File: src/rtl/serial_alu_ctrl.sv
// Bit-serial ALU sequencer: latches two operands and processes them LSB-first
// through a 1-bit datapath with a carry flop, behind a start/busy/done handshake.
module serial_alu_ctrl #(
    parameter int unsigned WIDTH = 8,
    parameter int unsigned CW    = 3
) (
    input  logic             CLK,
    input  logic             CL,
    input  logic             start,
    input  logic [1:0]       op,
    input  logic [WIDTH-1:0] a,
    input  logic [WIDTH-1:0] b,
    output logic             busy,
    output logic             done,
    output logic [WIDTH-1:0] y,
    output logic             cout,
    output logic             zero
);

    localparam logic [1:0]    OP_ADD = 2'b00;
    localparam logic [1:0]    OP_SUB = 2'b01;
    localparam logic [1:0]    OP_XOR = 2'b10;
    localparam logic [CW-1:0] LAST   = CW'(WIDTH - 1);

    typedef enum logic [1:0] {
        IDLE = 2'd0,
        RUN  = 2'd1,
        DONE = 2'd2
    } state_t;

    state_t           state_q, state_d;
    logic             busy_d, done_d;
    logic [WIDTH-1:0] a_sr, b_sr;
    logic [1:0]       op_q;
    logic             carry;
    logic [CW-1:0]    cnt;

    logic             accept;
    logic             last_bit;
    logic             arith;
    logic             b_bit;
    logic             s_bit;
    logic             carry_nxt;
    logic [WIDTH-1:0] y_nxt;

    // State register
    always_ff @(posedge CLK or posedge CL) begin
        if (CL) state_q <= IDLE;
        else    state_q <= state_d;
    end

    // Next-state logic; a start seen in RUN is simply dropped
    always_comb begin
        state_d = state_q;
        case (state_q)
            IDLE:    if (start) state_d = RUN;
            RUN:     if (last_bit) state_d = DONE;
            DONE:    state_d = start ? RUN : IDLE;
            default: state_d = IDLE;
        endcase
    end

    // Handshake outputs decoded from the next state, then registered below
    always_comb begin
        busy_d = 1'b0;
        done_d = 1'b0;
        if (state_d == RUN)  busy_d = 1'b1;
        if (state_d == DONE) done_d = 1'b1;
    end

    always_ff @(posedge CLK or posedge CL) begin
        if (CL) begin
            busy <= 1'b0;
            done <= 1'b0;
        end else begin
            busy <= busy_d;
            done <= done_d;
        end
    end

    assign accept   = start && (state_q != RUN);
    assign last_bit = (state_q == RUN) && (cnt == LAST);

    // One-bit datapath; SUB is A + ~B + 1 with the +1 preloaded into carry
    always_comb begin
        arith     = (op_q == OP_ADD) || (op_q == OP_SUB);
        b_bit     = b_sr[0] ^ (op_q == OP_SUB);
        carry_nxt = (a_sr[0] & b_bit) | (a_sr[0] & carry) | (b_bit & carry);
        if (arith)              s_bit = a_sr[0] ^ b_bit ^ carry;
        else if (op_q == OP_XOR) s_bit = a_sr[0] ^ b_sr[0];
        else                    s_bit = ~(a_sr[0] & b_sr[0]);
        y_nxt = {s_bit, y[WIDTH-1:1]};
    end

    always_ff @(posedge CLK or posedge CL) begin
        if (CL) begin
            a_sr  <= '0;
            b_sr  <= '0;
            op_q  <= OP_ADD;
            carry <= 1'b0;
            cnt   <= '0;
            y     <= '0;
            cout  <= 1'b0;
            zero  <= 1'b0;
        end else if (accept) begin
            a_sr  <= a;
            b_sr  <= b;
            op_q  <= op;
            carry <= (op == OP_SUB);
            cnt   <= '0;
            y     <= '0;
        end else if (state_q == RUN) begin
            a_sr <= {1'b0, a_sr[WIDTH-1:1]};
            b_sr <= {1'b0, b_sr[WIDTH-1:1]};
            y    <= y_nxt;
            cnt  <= cnt + CW'(1);
            if (arith) carry <= carry_nxt;
            if (last_bit) begin
                cout <= arith & carry_nxt;
                zero <= (y_nxt == '0);
            end
        end
    end

endmodule

File: config.mk
export PLATFORM = ihp-sg13g2
export DESIGN_NAME = serial_alu_ctrl
export DESIGN_NICKNAME = d
export VERILOG_FILES = /design/src/rtl/serial_alu_ctrl.sv
export SDC_FILE = /design/constraint.sdc
export NUM_CORES = 1
export LEC_CHECK = 0
export BUFFER_PORTS_ARGS = -buffer_cell sg13g2_buf_4
export CAP_MARGIN = 10
export CORE_MARGIN = 20
export CORE_UTILIZATION = 56
export CTS_BUF_LIST = sg13g2_buf_4 sg13g2_buf_8
export DETAILED_ROUTE_END_ITERATION = 12
export PLACE_DENSITY = 0.91
export SLEW_MARGIN = 20
export SYNTH_ARGS = -nofsm -noshare
export SYNTH_HDL_FRONTEND = slang
export SYNTH_SLANG_ARGS = --single-unit
export TNS_END_PERCENT = 20
File: constraint.sdc
create_clock -name CLK -period 1.3 [get_ports CLK]
set_input_delay 0.13 -clock CLK [delete_from_list [all_inputs] [get_ports CLK]]
set_output_delay 0.13 -clock CLK [all_outputs]
set_load 0.03 [all_outputs]
==> results of run 1 <==
-- worst min path at each step --
stage / to / depth (start not counted)
finish: a_sr[7]$_DFFE_PP0P_ / 3
global route: a_sr[7]$_DFFE_PP0P_ / 3
CTS: a_sr[7]$_DFFE_PP0P_ / 3
detailed placement: b_sr[2]$_DFFE_PP0P_ / 2
global placement: b_sr[5]$_DFFE_PP0P_ / 2
floorplan: a_sr[7]$_DFFE_PP0P_ / 2
-- area by class of cell --
type / instances / area (um^2)
clock inverters: 6 / 32.7
flip-flops and latches: 34 / 1670
fillers: 219 / 1260
multi-input cells: 131 / 1220
inverters: 3 / 16.3
clock buffers: 9 / 131
repair buffers: 51 / 606
-- Yosys cell counts --
cell type / n / area (um^2)
buf_2: 6 / 54.4
mux2_1: 3 / 54.4
and2_1: 2 / 18.1
xor2_1: 3 / 43.5
nand2_1: 28 / 203
o21ai_1: 31 / 281
a221oi_1: 1 / 14.5
nor2_1: 3 / 21.8
nor2b_2: 1 / 12.7
or3_1: 1 / 12.7
nand3b_1: 1 / 12.7
nand2b_1: 12 / 109
and3_1: 1 / 12.7
a21oi_2: 1 / 14.5
nor4_1: 1 / 10.9
nor2b_1: 15 / 136
buf_1: 4 / 29.0
nand2b_2: 1 / 14.5
a21o_1: 2 / 25.4
dfrbpq_1: 34 / 1670
nand3_1: 3 / 27.2
nor3_1: 4 / 36.3
a21oi_1: 17 / 154
inv_1: 3 / 16.3
-- worst min-delay path, stage by stage --
cell and delay (ps):
buf_4 60, nand2_1 30, a21oi_1 50
-- metrics by stage --
stage	hold WS, ps	total power [W]
finish	92.5	0.00392
global placement	270	0.00332
global route	77.0	0.00412
CTS	84.5	0.00393
floorplan	238	0.00298
detailed placement	273	0.00341
-- logic make-up (layout without fill, tap and decap cells) --
kind of cell           Yosys count  in the layout  share of synthesized area [%]
AND/OR/NAND/NOR                 73             73                           21.1
AO/OA/AOI/OAI                   52             52                           16.4
flip-flops                      34             34                           55.9
buffers and inverters           13             69                           3.35
XOR/XNOR                         3              3                           1.46
multiplexers                     3              3                           1.83
-- power by group --
| group | internal, W | switching, W |
|---|---|---|
| sequential | 0.00199 | 0.000244 |
| clock | 0.000267 | 0.000244 |
| combinational | 0.000542 | 0.000634 |
-- flip-flops by register name, indices dropped and copies added (netlist names) --
name and count:
y 8, done 1, cnt 3, carry 1
op_q 2, busy 1, a_sr 8, cout 1
b_sr 8, zero 1
-- routing by layer --
layer | wire [um] | up-vias | global-route usage, %
Metal5 | 0 | - | 0
Metal4 | 168 | 0 | 0.115
Metal3 | 2250 | 34 | 9.37
Metal2 | 3250 | 684 | 18.5
Metal1 | - | 741 | -
==> reports/results.ini, run 1 <==
[placed_design]
place.gp.congestion=0.519
hpwl_um=4420
dp.cells=219
placed_area_um2=3500
port_buffers=32
dp_slack_ps=241

[synth]
synth_warnings=1
synth.net_count=199
netlist_area_um2=2980
synth_cell_type_count=24
synth_cells=178
synth-seq-cells=34
syn_area_per_cell_um2=16.7
yosysSeqAreaShare_pct=55.9

[timing]
drv_fanout=0
rsz0062_at_grt=false
max-slew-margin-rel_pct=91.2
worstMarginPinSlew_ps=221
finalWorstSetupSlack_ps=170
skew_ps=5.28
slew_viol_final=0
max_clock_freq_mhz=885
finalCritPeriodShare_pct=87.0
setup_viol=0
timing.final.hold_violations=0
fin_setup_tns_ps=0
period_minus_slack_ps=1130

[grt]
antenna_found_initial=0
grt_pass1_vias=1478
grt_usage_pct=6.70
grt_max_degree=9
grt_pass1_wl_um=9270
grt-ovfl-total=0

[routing]
viasPerCell=6.24
dr_total_vias=1459
drc=0
dr.pass1.iters=4
drt_iter0_markers=111
wl_per_cell_um=24.2
routed_wl_um=5670
antenna_left=0

[floorplanning]
fp.coreArea_um2=4930
die_y_um=113
die_x_um=113
ios=33
num_rows=18
taps=0
die-area_um2=12800
initial_utilization_pct=60.4

[clock_network]
cts_setup_buffers=0
ctsHoldBuffers=0
cts_tree=built
cts_made_buffers=9
ctsResizeCount=0
clk_path_buf_depth=2
clock_latency_ps=220
clock-sinks=34
ctsHtreeMaxLevel=3
path_clk_slew_ps=40
root_buffer=buf_4

[pwr]
power.density_nw_per_um2=1070
max-vdd-ir-drop_uv=7020
p_leak_nw=105

[final_layout]
design_area_um2=3670
stdcell_count=234
layout_commonest_cell=buf_4
post-route-util_pct=74.4
nets=251
layout_common_cells=41 x buf_4, 34 x dfrbpq_1, 31 x o21ai_1
area.growth.synth_to_final_pct=23.0
drive_gt1_share_pct=19.7
diodes=0

[worst_setup_path]
r2r_slack_ps=170
critPathCaptureType=register
crit-reg2reg-launch=busy$_DFF_PP0_
path_cells=nor2b_2, buf_1, buf_1, nand2_1, o21ai_1
cp-start-kind=register
critPathMaxStageDelay_ps=240
worstPathRequired_ps=1380
critPathTopFamily=buffers and inverters
reg2reg_to=y[6]$_DFFE_PP0P_
cp_max_fo=8
cp_common_cell=buf_1
path_buf_inv=2
ff2ff_path_depth=5
setup.worst_path.start=busy$_DFF_PP0_
arrival_ps=1210
critPathKind=reg -> reg
worst-path-stages=5
crit_path_top_delay_cell=dfrbpq_1
endpoint=y[6]$_DFFE_PP0P_

[min_path]
hold_class=in -> reg
hold_start=a[7]

[flow_run]
max-cap-violations=0

[status]
status=complete, no violations

Note: power is estimated with default switching activity, not from simulation.
==> run 2: changes to the inputs <==
--- a/config.mk
+++ b/config.mk
@@ -12,6 +12,7 @@
 export CTS_BUF_LIST = sg13g2_buf_4 sg13g2_buf_8
 export DETAILED_ROUTE_END_ITERATION = 12
 export PLACE_DENSITY = 0.91
+export REMOVE_ABC_BUFFERS = 1
 export SLEW_MARGIN = 20
 export SYNTH_ARGS = -nofsm -noshare
 export SYNTH_HDL_FRONTEND = slang
==> run 2 against run 1 <==
Routed wire length fell by 2.1%. Worst hold slack got worse by 3.2 ps. Register-to-register slack improved by 50 ps. Largest cell class unchanged. Highest routed layer unchanged.
==> reports/results.ini, run 2 (synthesis results as in run 1) <==
[floorplanning]
ios=33  ; unchanged
taps=0  ; unchanged
initial_utilization_pct=60.4  ; unchanged
die_y_um=113  ; unchanged
num_rows=18  ; unchanged
fp.coreArea_um2=4930  ; unchanged
die-area_um2=12800  ; unchanged
die_x_um=113  ; unchanged

[grt]
grt_pass1_wl_um=9150  ; -1.2%
antenna_found_initial=0  ; unchanged
grt_usage_pct=6.69  ; -0.0082 points
grt-ovfl-total=0  ; unchanged
grt_pass1_vias=1441  ; -2.5%
grt_max_degree=9  ; unchanged

[routing]
viasPerCell=6.05  ; -3.0%
wl_per_cell_um=23.9  ; -1.2%
dr_total_vias=1403  ; -3.8%
drc=0  ; unchanged
routed_wl_um=5550  ; -2.1%
antenna_left=0  ; unchanged
dr.pass1.iters=4  ; unchanged
dr_wl_metal4_um=160  ; -4.8%
metal2_length_um=3140  ; -3.5%
drt_iter0_markers=126  ; +14%
dr_wl_metal3_um=2250  ; +0.27%

[final_layout]
nets=249  ; -0.80%
reg_top3=a_sr x8, b_sr x8, y x8
stdcell_count=232  ; -0.85%
post-route-util_pct=74.4  ; unchanged
layout_commonest_cell=buf_4
seq_area_um2=1670  ; unchanged
area.growth.synth_to_final_pct=23.0  ; unchanged
fill_cells=213  ; -2.7%
layout_common_cells=41 x buf_4, 34 x dfrbpq_1, 31 x o21ai_1
drive_gt1_share_pct=19.8  ; +0.17 points
diodes=0  ; unchanged
multi_input_area_um2=1220  ; unchanged
design_area_um2=3670  ; unchanged

[timing]
slew_viol_final=0  ; unchanged
drv_fanout=0  ; unchanged
period_minus_slack_ps=1080  ; -50.3 ps
rsz0062_at_grt=false
finalCritPeriodShare_pct=83.1  ; -3.9 points
max_clock_freq_mhz=926  ; +4.7%
timing.final.hold_violations=0  ; unchanged
max-slew-margin-rel_pct=90.7  ; -0.48 points
fin_setup_tns_ps=0  ; unchanged
skew_ps=4.50  ; -0.783 ps
worstMarginPinSlew_ps=233  ; +12.1 ps
setup_viol=0  ; unchanged

[min_path]
hold_start=b[7]
hold_end=b_sr[7]$_DFFE_PP0P_
hold_depth=3  ; unchanged
hold_class=in -> reg

[worst_setup_path]
crit-reg2reg-launch=busy$_DFF_PP0_
reg2reg_to=y[2]$_DFFE_PP0P_
critPathCaptureType=register
path_buf_inv=2  ; unchanged
critPathMaxStageDelay_ps=230  ; about the same
critPathKind=reg -> reg
ff2ff_path_depth=5  ; unchanged
path_cells=nor2b_2, buf_1, buf_1, nand2_1, o21ai_1
cp_max_fo=8  ; unchanged
crit_path_top_delay_cell=dfrbpq_1
r2r_slack_ps=220  ; +50 ps
worstPathRequired_ps=1380  ; about the same
arrival_ps=1160  ; -50 ps
cp-start-kind=register
critPathTopFamily=buffers and inverters
cp_common_cell=buf_1

[placed_design]
dp.cells=217  ; -0.91%
hpwl_um=4310  ; -2.6%
place.gp.congestion=0.526  ; +1.4%
placed_area_um2=3500  ; unchanged
port_buffers=32  ; unchanged

[pwr]
p_clk_share_pct=13.2  ; +0.2 points
switchingPower_w=0.00111  ; -0.67%
sequentialPowerShare_pct=56.9  ; about the same
power.density_nw_per_um2=1070  ; -0.17%
max-vdd-ir-drop_uv=9250  ; +32%
internal_power_w=0.00280  ; about the same
switching_share_pct=28.5  ; -0.14 points
combPwrFrac_pct=29.9  ; about the same
p_total_w=0.00392  ; -0.17%
p_leak_nw=106  ; +0.65%

[clock_network]
root_buffer=buf_4
ctsHtreeMaxLevel=3  ; unchanged
ctsResizeCount=0  ; unchanged
cts_made_buffers=9  ; unchanged
clk_path_buf_depth=2  ; unchanged
path_clk_slew_ps=40  ; about the same
cts_tree=built
cts_setup_buffers=0  ; unchanged
clock_latency_ps=210  ; about the same
ctsHoldBuffers=0  ; unchanged
clock-sinks=34  ; unchanged

[status]
status=complete, no violations

[flow_run]
max-cap-violations=0  ; unchanged

[run 2: changes by cell type in the layout (fill, tap and decap cells not counted)]
cell / before / now
buf_1: 17 / 15
buf_2: 2 / 1
buf_8: 0 / 1
[run 2: area by class of cell]
cell class	instances	share of cell area, %
Sequential cell	34	45.4
Multi-Input combinational cell	131	33.2
Timing Repair Buffer	49	16.5
Clock buffer	9	3.56
Clock inverter	6	0.891
Inverter	3	0.445
[run 2: tightest hold or removal path, cell delays in order]
cell and delay, ps:
buf_4 60, nand2_1 30, a21oi_1 50
[run 2: metrics by stage]
stage	hold WS (ps)	setup slack [ps]
global placement	266	352
CTS	78.3	236
global route	76.1	134
floorplan	229	-131
detailed placement	268	259
finish	89.3	220
[run 2: routing by layer]
metal,vias up,global-route usage [%],share of wire [%]
Metal5,-,0,0
Metal4,0,0,2.9
Metal3,34,9.66,41
Metal2,636,18.2,57
Metal1,733,-,-
[run 2: worst max-delay path by stage]
| stage | slack (ps) | startpoint | cells past startpoint | to |
|---|---|---|---|---|
| floorplan | -130 | busy$_DFF_PP0_ | 5 | carry$_DFFE_PP0P_ |
| global placement | 350 | busy$_DFF_PP0_ | 5 | b_sr[5]$_DFFE_PP0P_ |
| detailed placement | 260 | busy$_DFF_PP0_ | 5 | y[2]$_DFFE_PP0P_ |
| CTS | 240 | busy$_DFF_PP0_ | 5 | y[2]$_DFFE_PP0P_ |
| global route | 130 | busy$_DFF_PP0_ | 5 | b_sr[6]$_DFFE_PP0P_ |
| finish | 220 | busy$_DFF_PP0_ | 5 | y[2]$_DFFE_PP0P_ |
[run 2: power groups by stage]
| stage | Combinational (W) | Sequential [W] | Clock (W) |
|---|---|---|---|
| 2_1_floorplan | 0.000632 | 0.00229 | 0 |
| 3_3_place_gp | 0.00110 | 0.00221 | 0 |
| 3_5_place_dp | 0.00117 | 0.00224 | 0 |
| 4_1_cts | 0.00118 | 0.00222 | 0.000526 |
| 5_1_grt | 0.00128 | 0.00226 | 0.000571 |
| 6_report | 0.00117 | 0.00223 | 0.000517 |
==> run 3: changes to the inputs <==
--- a/config.mk
+++ b/config.mk
@@ -5,13 +5,14 @@
 export SDC_FILE = /design/constraint.sdc
 export NUM_CORES = 1
 export LEC_CHECK = 0
+export ABC_AREA = 1
 export BUFFER_PORTS_ARGS = -buffer_cell sg13g2_buf_4
 export CAP_MARGIN = 10
 export CORE_MARGIN = 20
-export CORE_UTILIZATION = 56
+export CORE_UTILIZATION = 51
 export CTS_BUF_LIST = sg13g2_buf_4 sg13g2_buf_8
 export DETAILED_ROUTE_END_ITERATION = 12
-export PLACE_DENSITY = 0.91
+export PLACE_DENSITY = 0.88
 export REMOVE_ABC_BUFFERS = 1
 export SLEW_MARGIN = 20
 export SYNTH_ARGS = -nofsm -noshare
==> constraint.sdc (replaced) <==
create_clock -name CLK -period 0.9 [get_ports CLK]
set_input_delay 0.09 -clock CLK [delete_from_list [all_inputs] [get_ports CLK]]
set_output_delay 0.09 -clock CLK [all_outputs]
set_load 0.03 [all_outputs]
==> run 3 against run 2 <==
The flow now finishes with violations (setup timing). Sequential power grew 40%. Critical path type unchanged. Cell area rose by 7.8%. Cell count is 16% higher. Synthesized cell count rose by 4.5%. Sequential share of layout area shrank 3.3 points. Clock skew shrank 1.1 ps. Worst hold slack worse by 55 ps. Power increased by 54%. Area after synthesis down 1.5%. Combinational power increased by 83%. Global-route usage is 0.81 points lower.
==> reports/results.ini, run 3 <==
[routing]
antenna_left=0  ; unchanged
viasPerCell=5.44  ; -10%
metal2_length_um=3070  ; -2.3%
dr_wl_metal4_um=232  ; +45%
dr.pass1.iters=4  ; unchanged
drt_iter0_markers=89  ; -29%
dr_total_vias=1469  ; +4.7%
dr_wl_metal3_um=2480  ; +10%
routed_wl_um=5780  ; +4.1%
drc=0  ; unchanged
wl_per_cell_um=21.4  ; -11%

[worst_setup_path]
worstPathRequired_ps=1000  ; -380 ps
arrival_ps=1020  ; -140 ps
critPathTopFamily=simple AND/OR/NAND/NOR gates
worst-path-stages=6  ; +1
critPathKind=reg -> reg
r2r_slack_ps=-20  ; -240 ps
crit_path_top_delay_cell=dfrbpq_1
cp_max_fo=7  ; -1
critPathCaptureType=register
critPathMaxStageDelay_ps=180  ; -50 ps
path_buf_inv=2  ; unchanged
path_cells=nor2b_2, nor2_2, buf_8, buf_2, nand2_1, nand3_1
cp-start-kind=register
crit-reg2reg-launch=busy$_DFF_PP0_
ff2ff_path_depth=6  ; +1
reg2reg_to=a_sr[0]$_DFFE_PP0P_

[placed_design]
dp.cells=243  ; +12%
placed_area_um2=3600  ; +2.7%
port_buffers=32  ; unchanged
place.gp.congestion=0.515  ; -2.1%
hpwl_um=4310  ; +0.10%

[timing]
finalWorstSetupSlack_ps=-23.6  ; -243 ps
finalCritPeriodShare_pct=103  ; +20 points
period_minus_slack_ps=924  ; -157 ps
timing.final.hold_violations=0  ; unchanged
max-slew-margin-rel_pct=90.9  ; +0.19 points
rsz0062_at_grt=true
max_clock_freq_mhz=1080  ; +17%
fin_setup_tns_ps=-110  ; -110 ps
slew_viol_final=0  ; unchanged
skew_ps=3.41  ; -1.10 ps
drv_fanout=0  ; unchanged
worstMarginPinSlew_ps=228  ; -4.86 ps
setup_viol=8  ; +8

[final_layout]
post-route-util_pct=73.0  ; -1.3 points
layout_commonest_cell=nand2_1
reg_top3=a_sr x8, b_sr x8, y x8
area.growth.synth_to_final_pct=34.6
diodes=0  ; unchanged
multi_input_area_um2=1070  ; -12%
design_area_um2=3950  ; +7.8%
stdcell_count=270  ; +16%
layout_common_cells=63 x nand2_1, 41 x buf_4, 34 x dfrbpq_1
drive_gt1_share_pct=27.8  ; +8.0 points
nets=287  ; +15%
fill_cells=265  ; +24%
seq_area_um2=1670  ; unchanged

[floorplanning]
taps=0  ; unchanged
initial_utilization_pct=54.2  ; -6.2 points
fp.coreArea_um2=5410  ; +9.7%
die_y_um=116  ; +2.6%
num_rows=19  ; +1
die-area_um2=13400  ; +5.2%
die_x_um=116  ; +2.6%
ios=33  ; unchanged

[clock_network]
clock_latency_ps=220  ; about the same
ctsHtreeMaxLevel=3  ; unchanged
cts_made_buffers=9  ; unchanged
ctsHoldBuffers=0  ; unchanged
clk_path_buf_depth=2  ; unchanged
cts_tree=built
root_buffer=buf_4
clock-sinks=34  ; unchanged
path_clk_slew_ps=40  ; about the same

[grt]
grt_pass1_wl_um=8680  ; -5.1%
grt_max_degree=9  ; unchanged
antenna_found_initial=0  ; unchanged
grt_pass1_vias=1397  ; -3.1%
grt_usage_pct=5.87  ; -0.81 points
grt-ovfl-total=0  ; unchanged

[synth]
ys.flop_type=dfrbpq_1
synth-seq-cells=34  ; unchanged
synth_cells=186  ; +4.5%
synthSimpleGateAreaFrac_pct=29.0  ; +7.9 points
yosys.area.top_type=dfrbpq_1
yosysMostFrequentCell=nand2_1
yosysSeqAreaShare_pct=56.7  ; +0.86 points
netlist_area_um2=2940  ; -1.5%
synth_comb_area_leader=simple AND/OR/NAND/NOR gates
synth_cell_type_count=23  ; -4.2%
synth-compound-area-share_pct=6.30  ; -10 points
synth_top_area_share_pct=56.7  ; +0.86 points
syn_area_per_cell_um2=15.8  ; -5.8%
synthTopCellsByCount=69 x nand2_1, 34 x dfrbpq_1, 21 x nand3_1
synthXorXnorAreaFrac_pct=0  ; -1.5 points
synth.area.top_cells=dfrbpq_1 57%, nand2_1 17%, nand3_1 6.5%, o21ai_1 4.0%, inv_1 3.2%
synth_warnings=1  ; unchanged
synth.area.mux_share_pct=0  ; -1.8 points

[pwr]
power.density_nw_per_um2=1520  ; +43%
max-vdd-ir-drop_uv=11800  ; +27%
p_leak_nw=117  ; +10%
sequentialPowerShare_pct=52.0  ; -4.9 points
p_clk_share_pct=12.4  ; -0.8 points
switching_share_pct=29.1  ; +0.67 points
p_total_w=0.00602  ; +54%
switchingPower_w=0.00175  ; +57%
combPwrFrac_pct=35.5  ; +5.6 points
internal_power_w=0.00427  ; +52%

[flow_run]
max-cap-violations=0  ; unchanged

[status]
violations=setup timing
status=finished, violations left

[min_path]
hold_start=op[1]
hold_end=op_q[1]$_DFFE_PP0P_
hold_class=in -> reg
hold_depth=3  ; unchanged

## run 3: changes by cell type after synthesis, moves of 4 or more
| cell | delta |
|---|---|
| nand2b_1 | -11 |
| nor2_2 | +4 |
| inv_1 | +14 |
| nand2_1 | +41 |
| o21ai_1 | -18 |
| a21oi_1 | -11 |
| nor2b_1 | -15 |
| nand3_1 | +18 |
## run 3: repair_timing
item,4_1_cts,5_1_grt
endpoints found under the setup margin,10,25
pin swaps,1,14
gates resized for setup,3,17
setup buffers,2,10
## run 3: layout make-up
| type | instances | share of cell area, % |
|---|---|---|
| Clock buffer | 9 | 3.31 |
| Clock inverter | 6 | 0.826 |
| Inverter | 20 | 3.26 |
| Multi-Input combinational cell | 125 | 27.0 |
| Sequential cell | 34 | 42.1 |
| Timing Repair Buffer | 76 | 23.5 |
## run 3: cell families after synthesis
kind of cell	after synthesis
compound gates	20
buf+inv	27
flops	34
simple gates	105
## run 3: metal layers
layer   part of all wire (%)  track usage, %  vias to the layer above
Metal1                     -               -                      791
Metal2                    53            15.1                      633
Metal3                    43            9.18                       45
Metal4                   4.0               0                        0
Metal5                     0               0                        -
## run 3: worst reg2reg max path: stages (launching register included)
cell and delay, ps:
dfrbpq_1 180, nor2b_2 180, nor2_2 140, buf_8 110, buf_2 80, nand2_1 40, nand3_1 70
## run 3: worst max path at each step
stage / startpoint / end / slack [ps]
3_3_place_gp: busy$_DFF_PP0_ / zero$_DFFE_PP0P_ / 9
6_report: busy$_DFF_PP0_ / a_sr[0]$_DFFE_PP0P_ / -20
5_1_grt: busy$_DFF_PP0_ / carry$_DFFE_PP0P_ / -90
3_5_place_dp: busy$_DFF_PP0_ / zero$_DFFE_PP0P_ / -30
4_1_cts: busy$_DFF_PP0_ / cnt[2]$_DFFE_PP0P_ / -20
2_1_floorplan: busy$_DFF_PP0_ / carry$_DFFE_PP0P_ / -400
## run 3: metrics by stage
stage	hold slack, ps	setup slack (ps)
finish	34.8	-23.6
global route	18.8	-89.5
CTS	28.7	-16.6
detailed placement	268	-29.6
global placement	264	9.30
floorplan	189	-397
## run 3: power groups by stage
stage	Clock [W]	Sequential [W]	Combinational, W
2_1_floorplan	0	0.00328	0.000921
3_3_place_gp	0	0.00313	0.00183
3_5_place_dp	0	0.00314	0.00190
4_1_cts	0.000772	0.00312	0.00196
5_1_grt	0.000841	0.00319	0.00233
6_report	0.000747	0.00313	0.00214
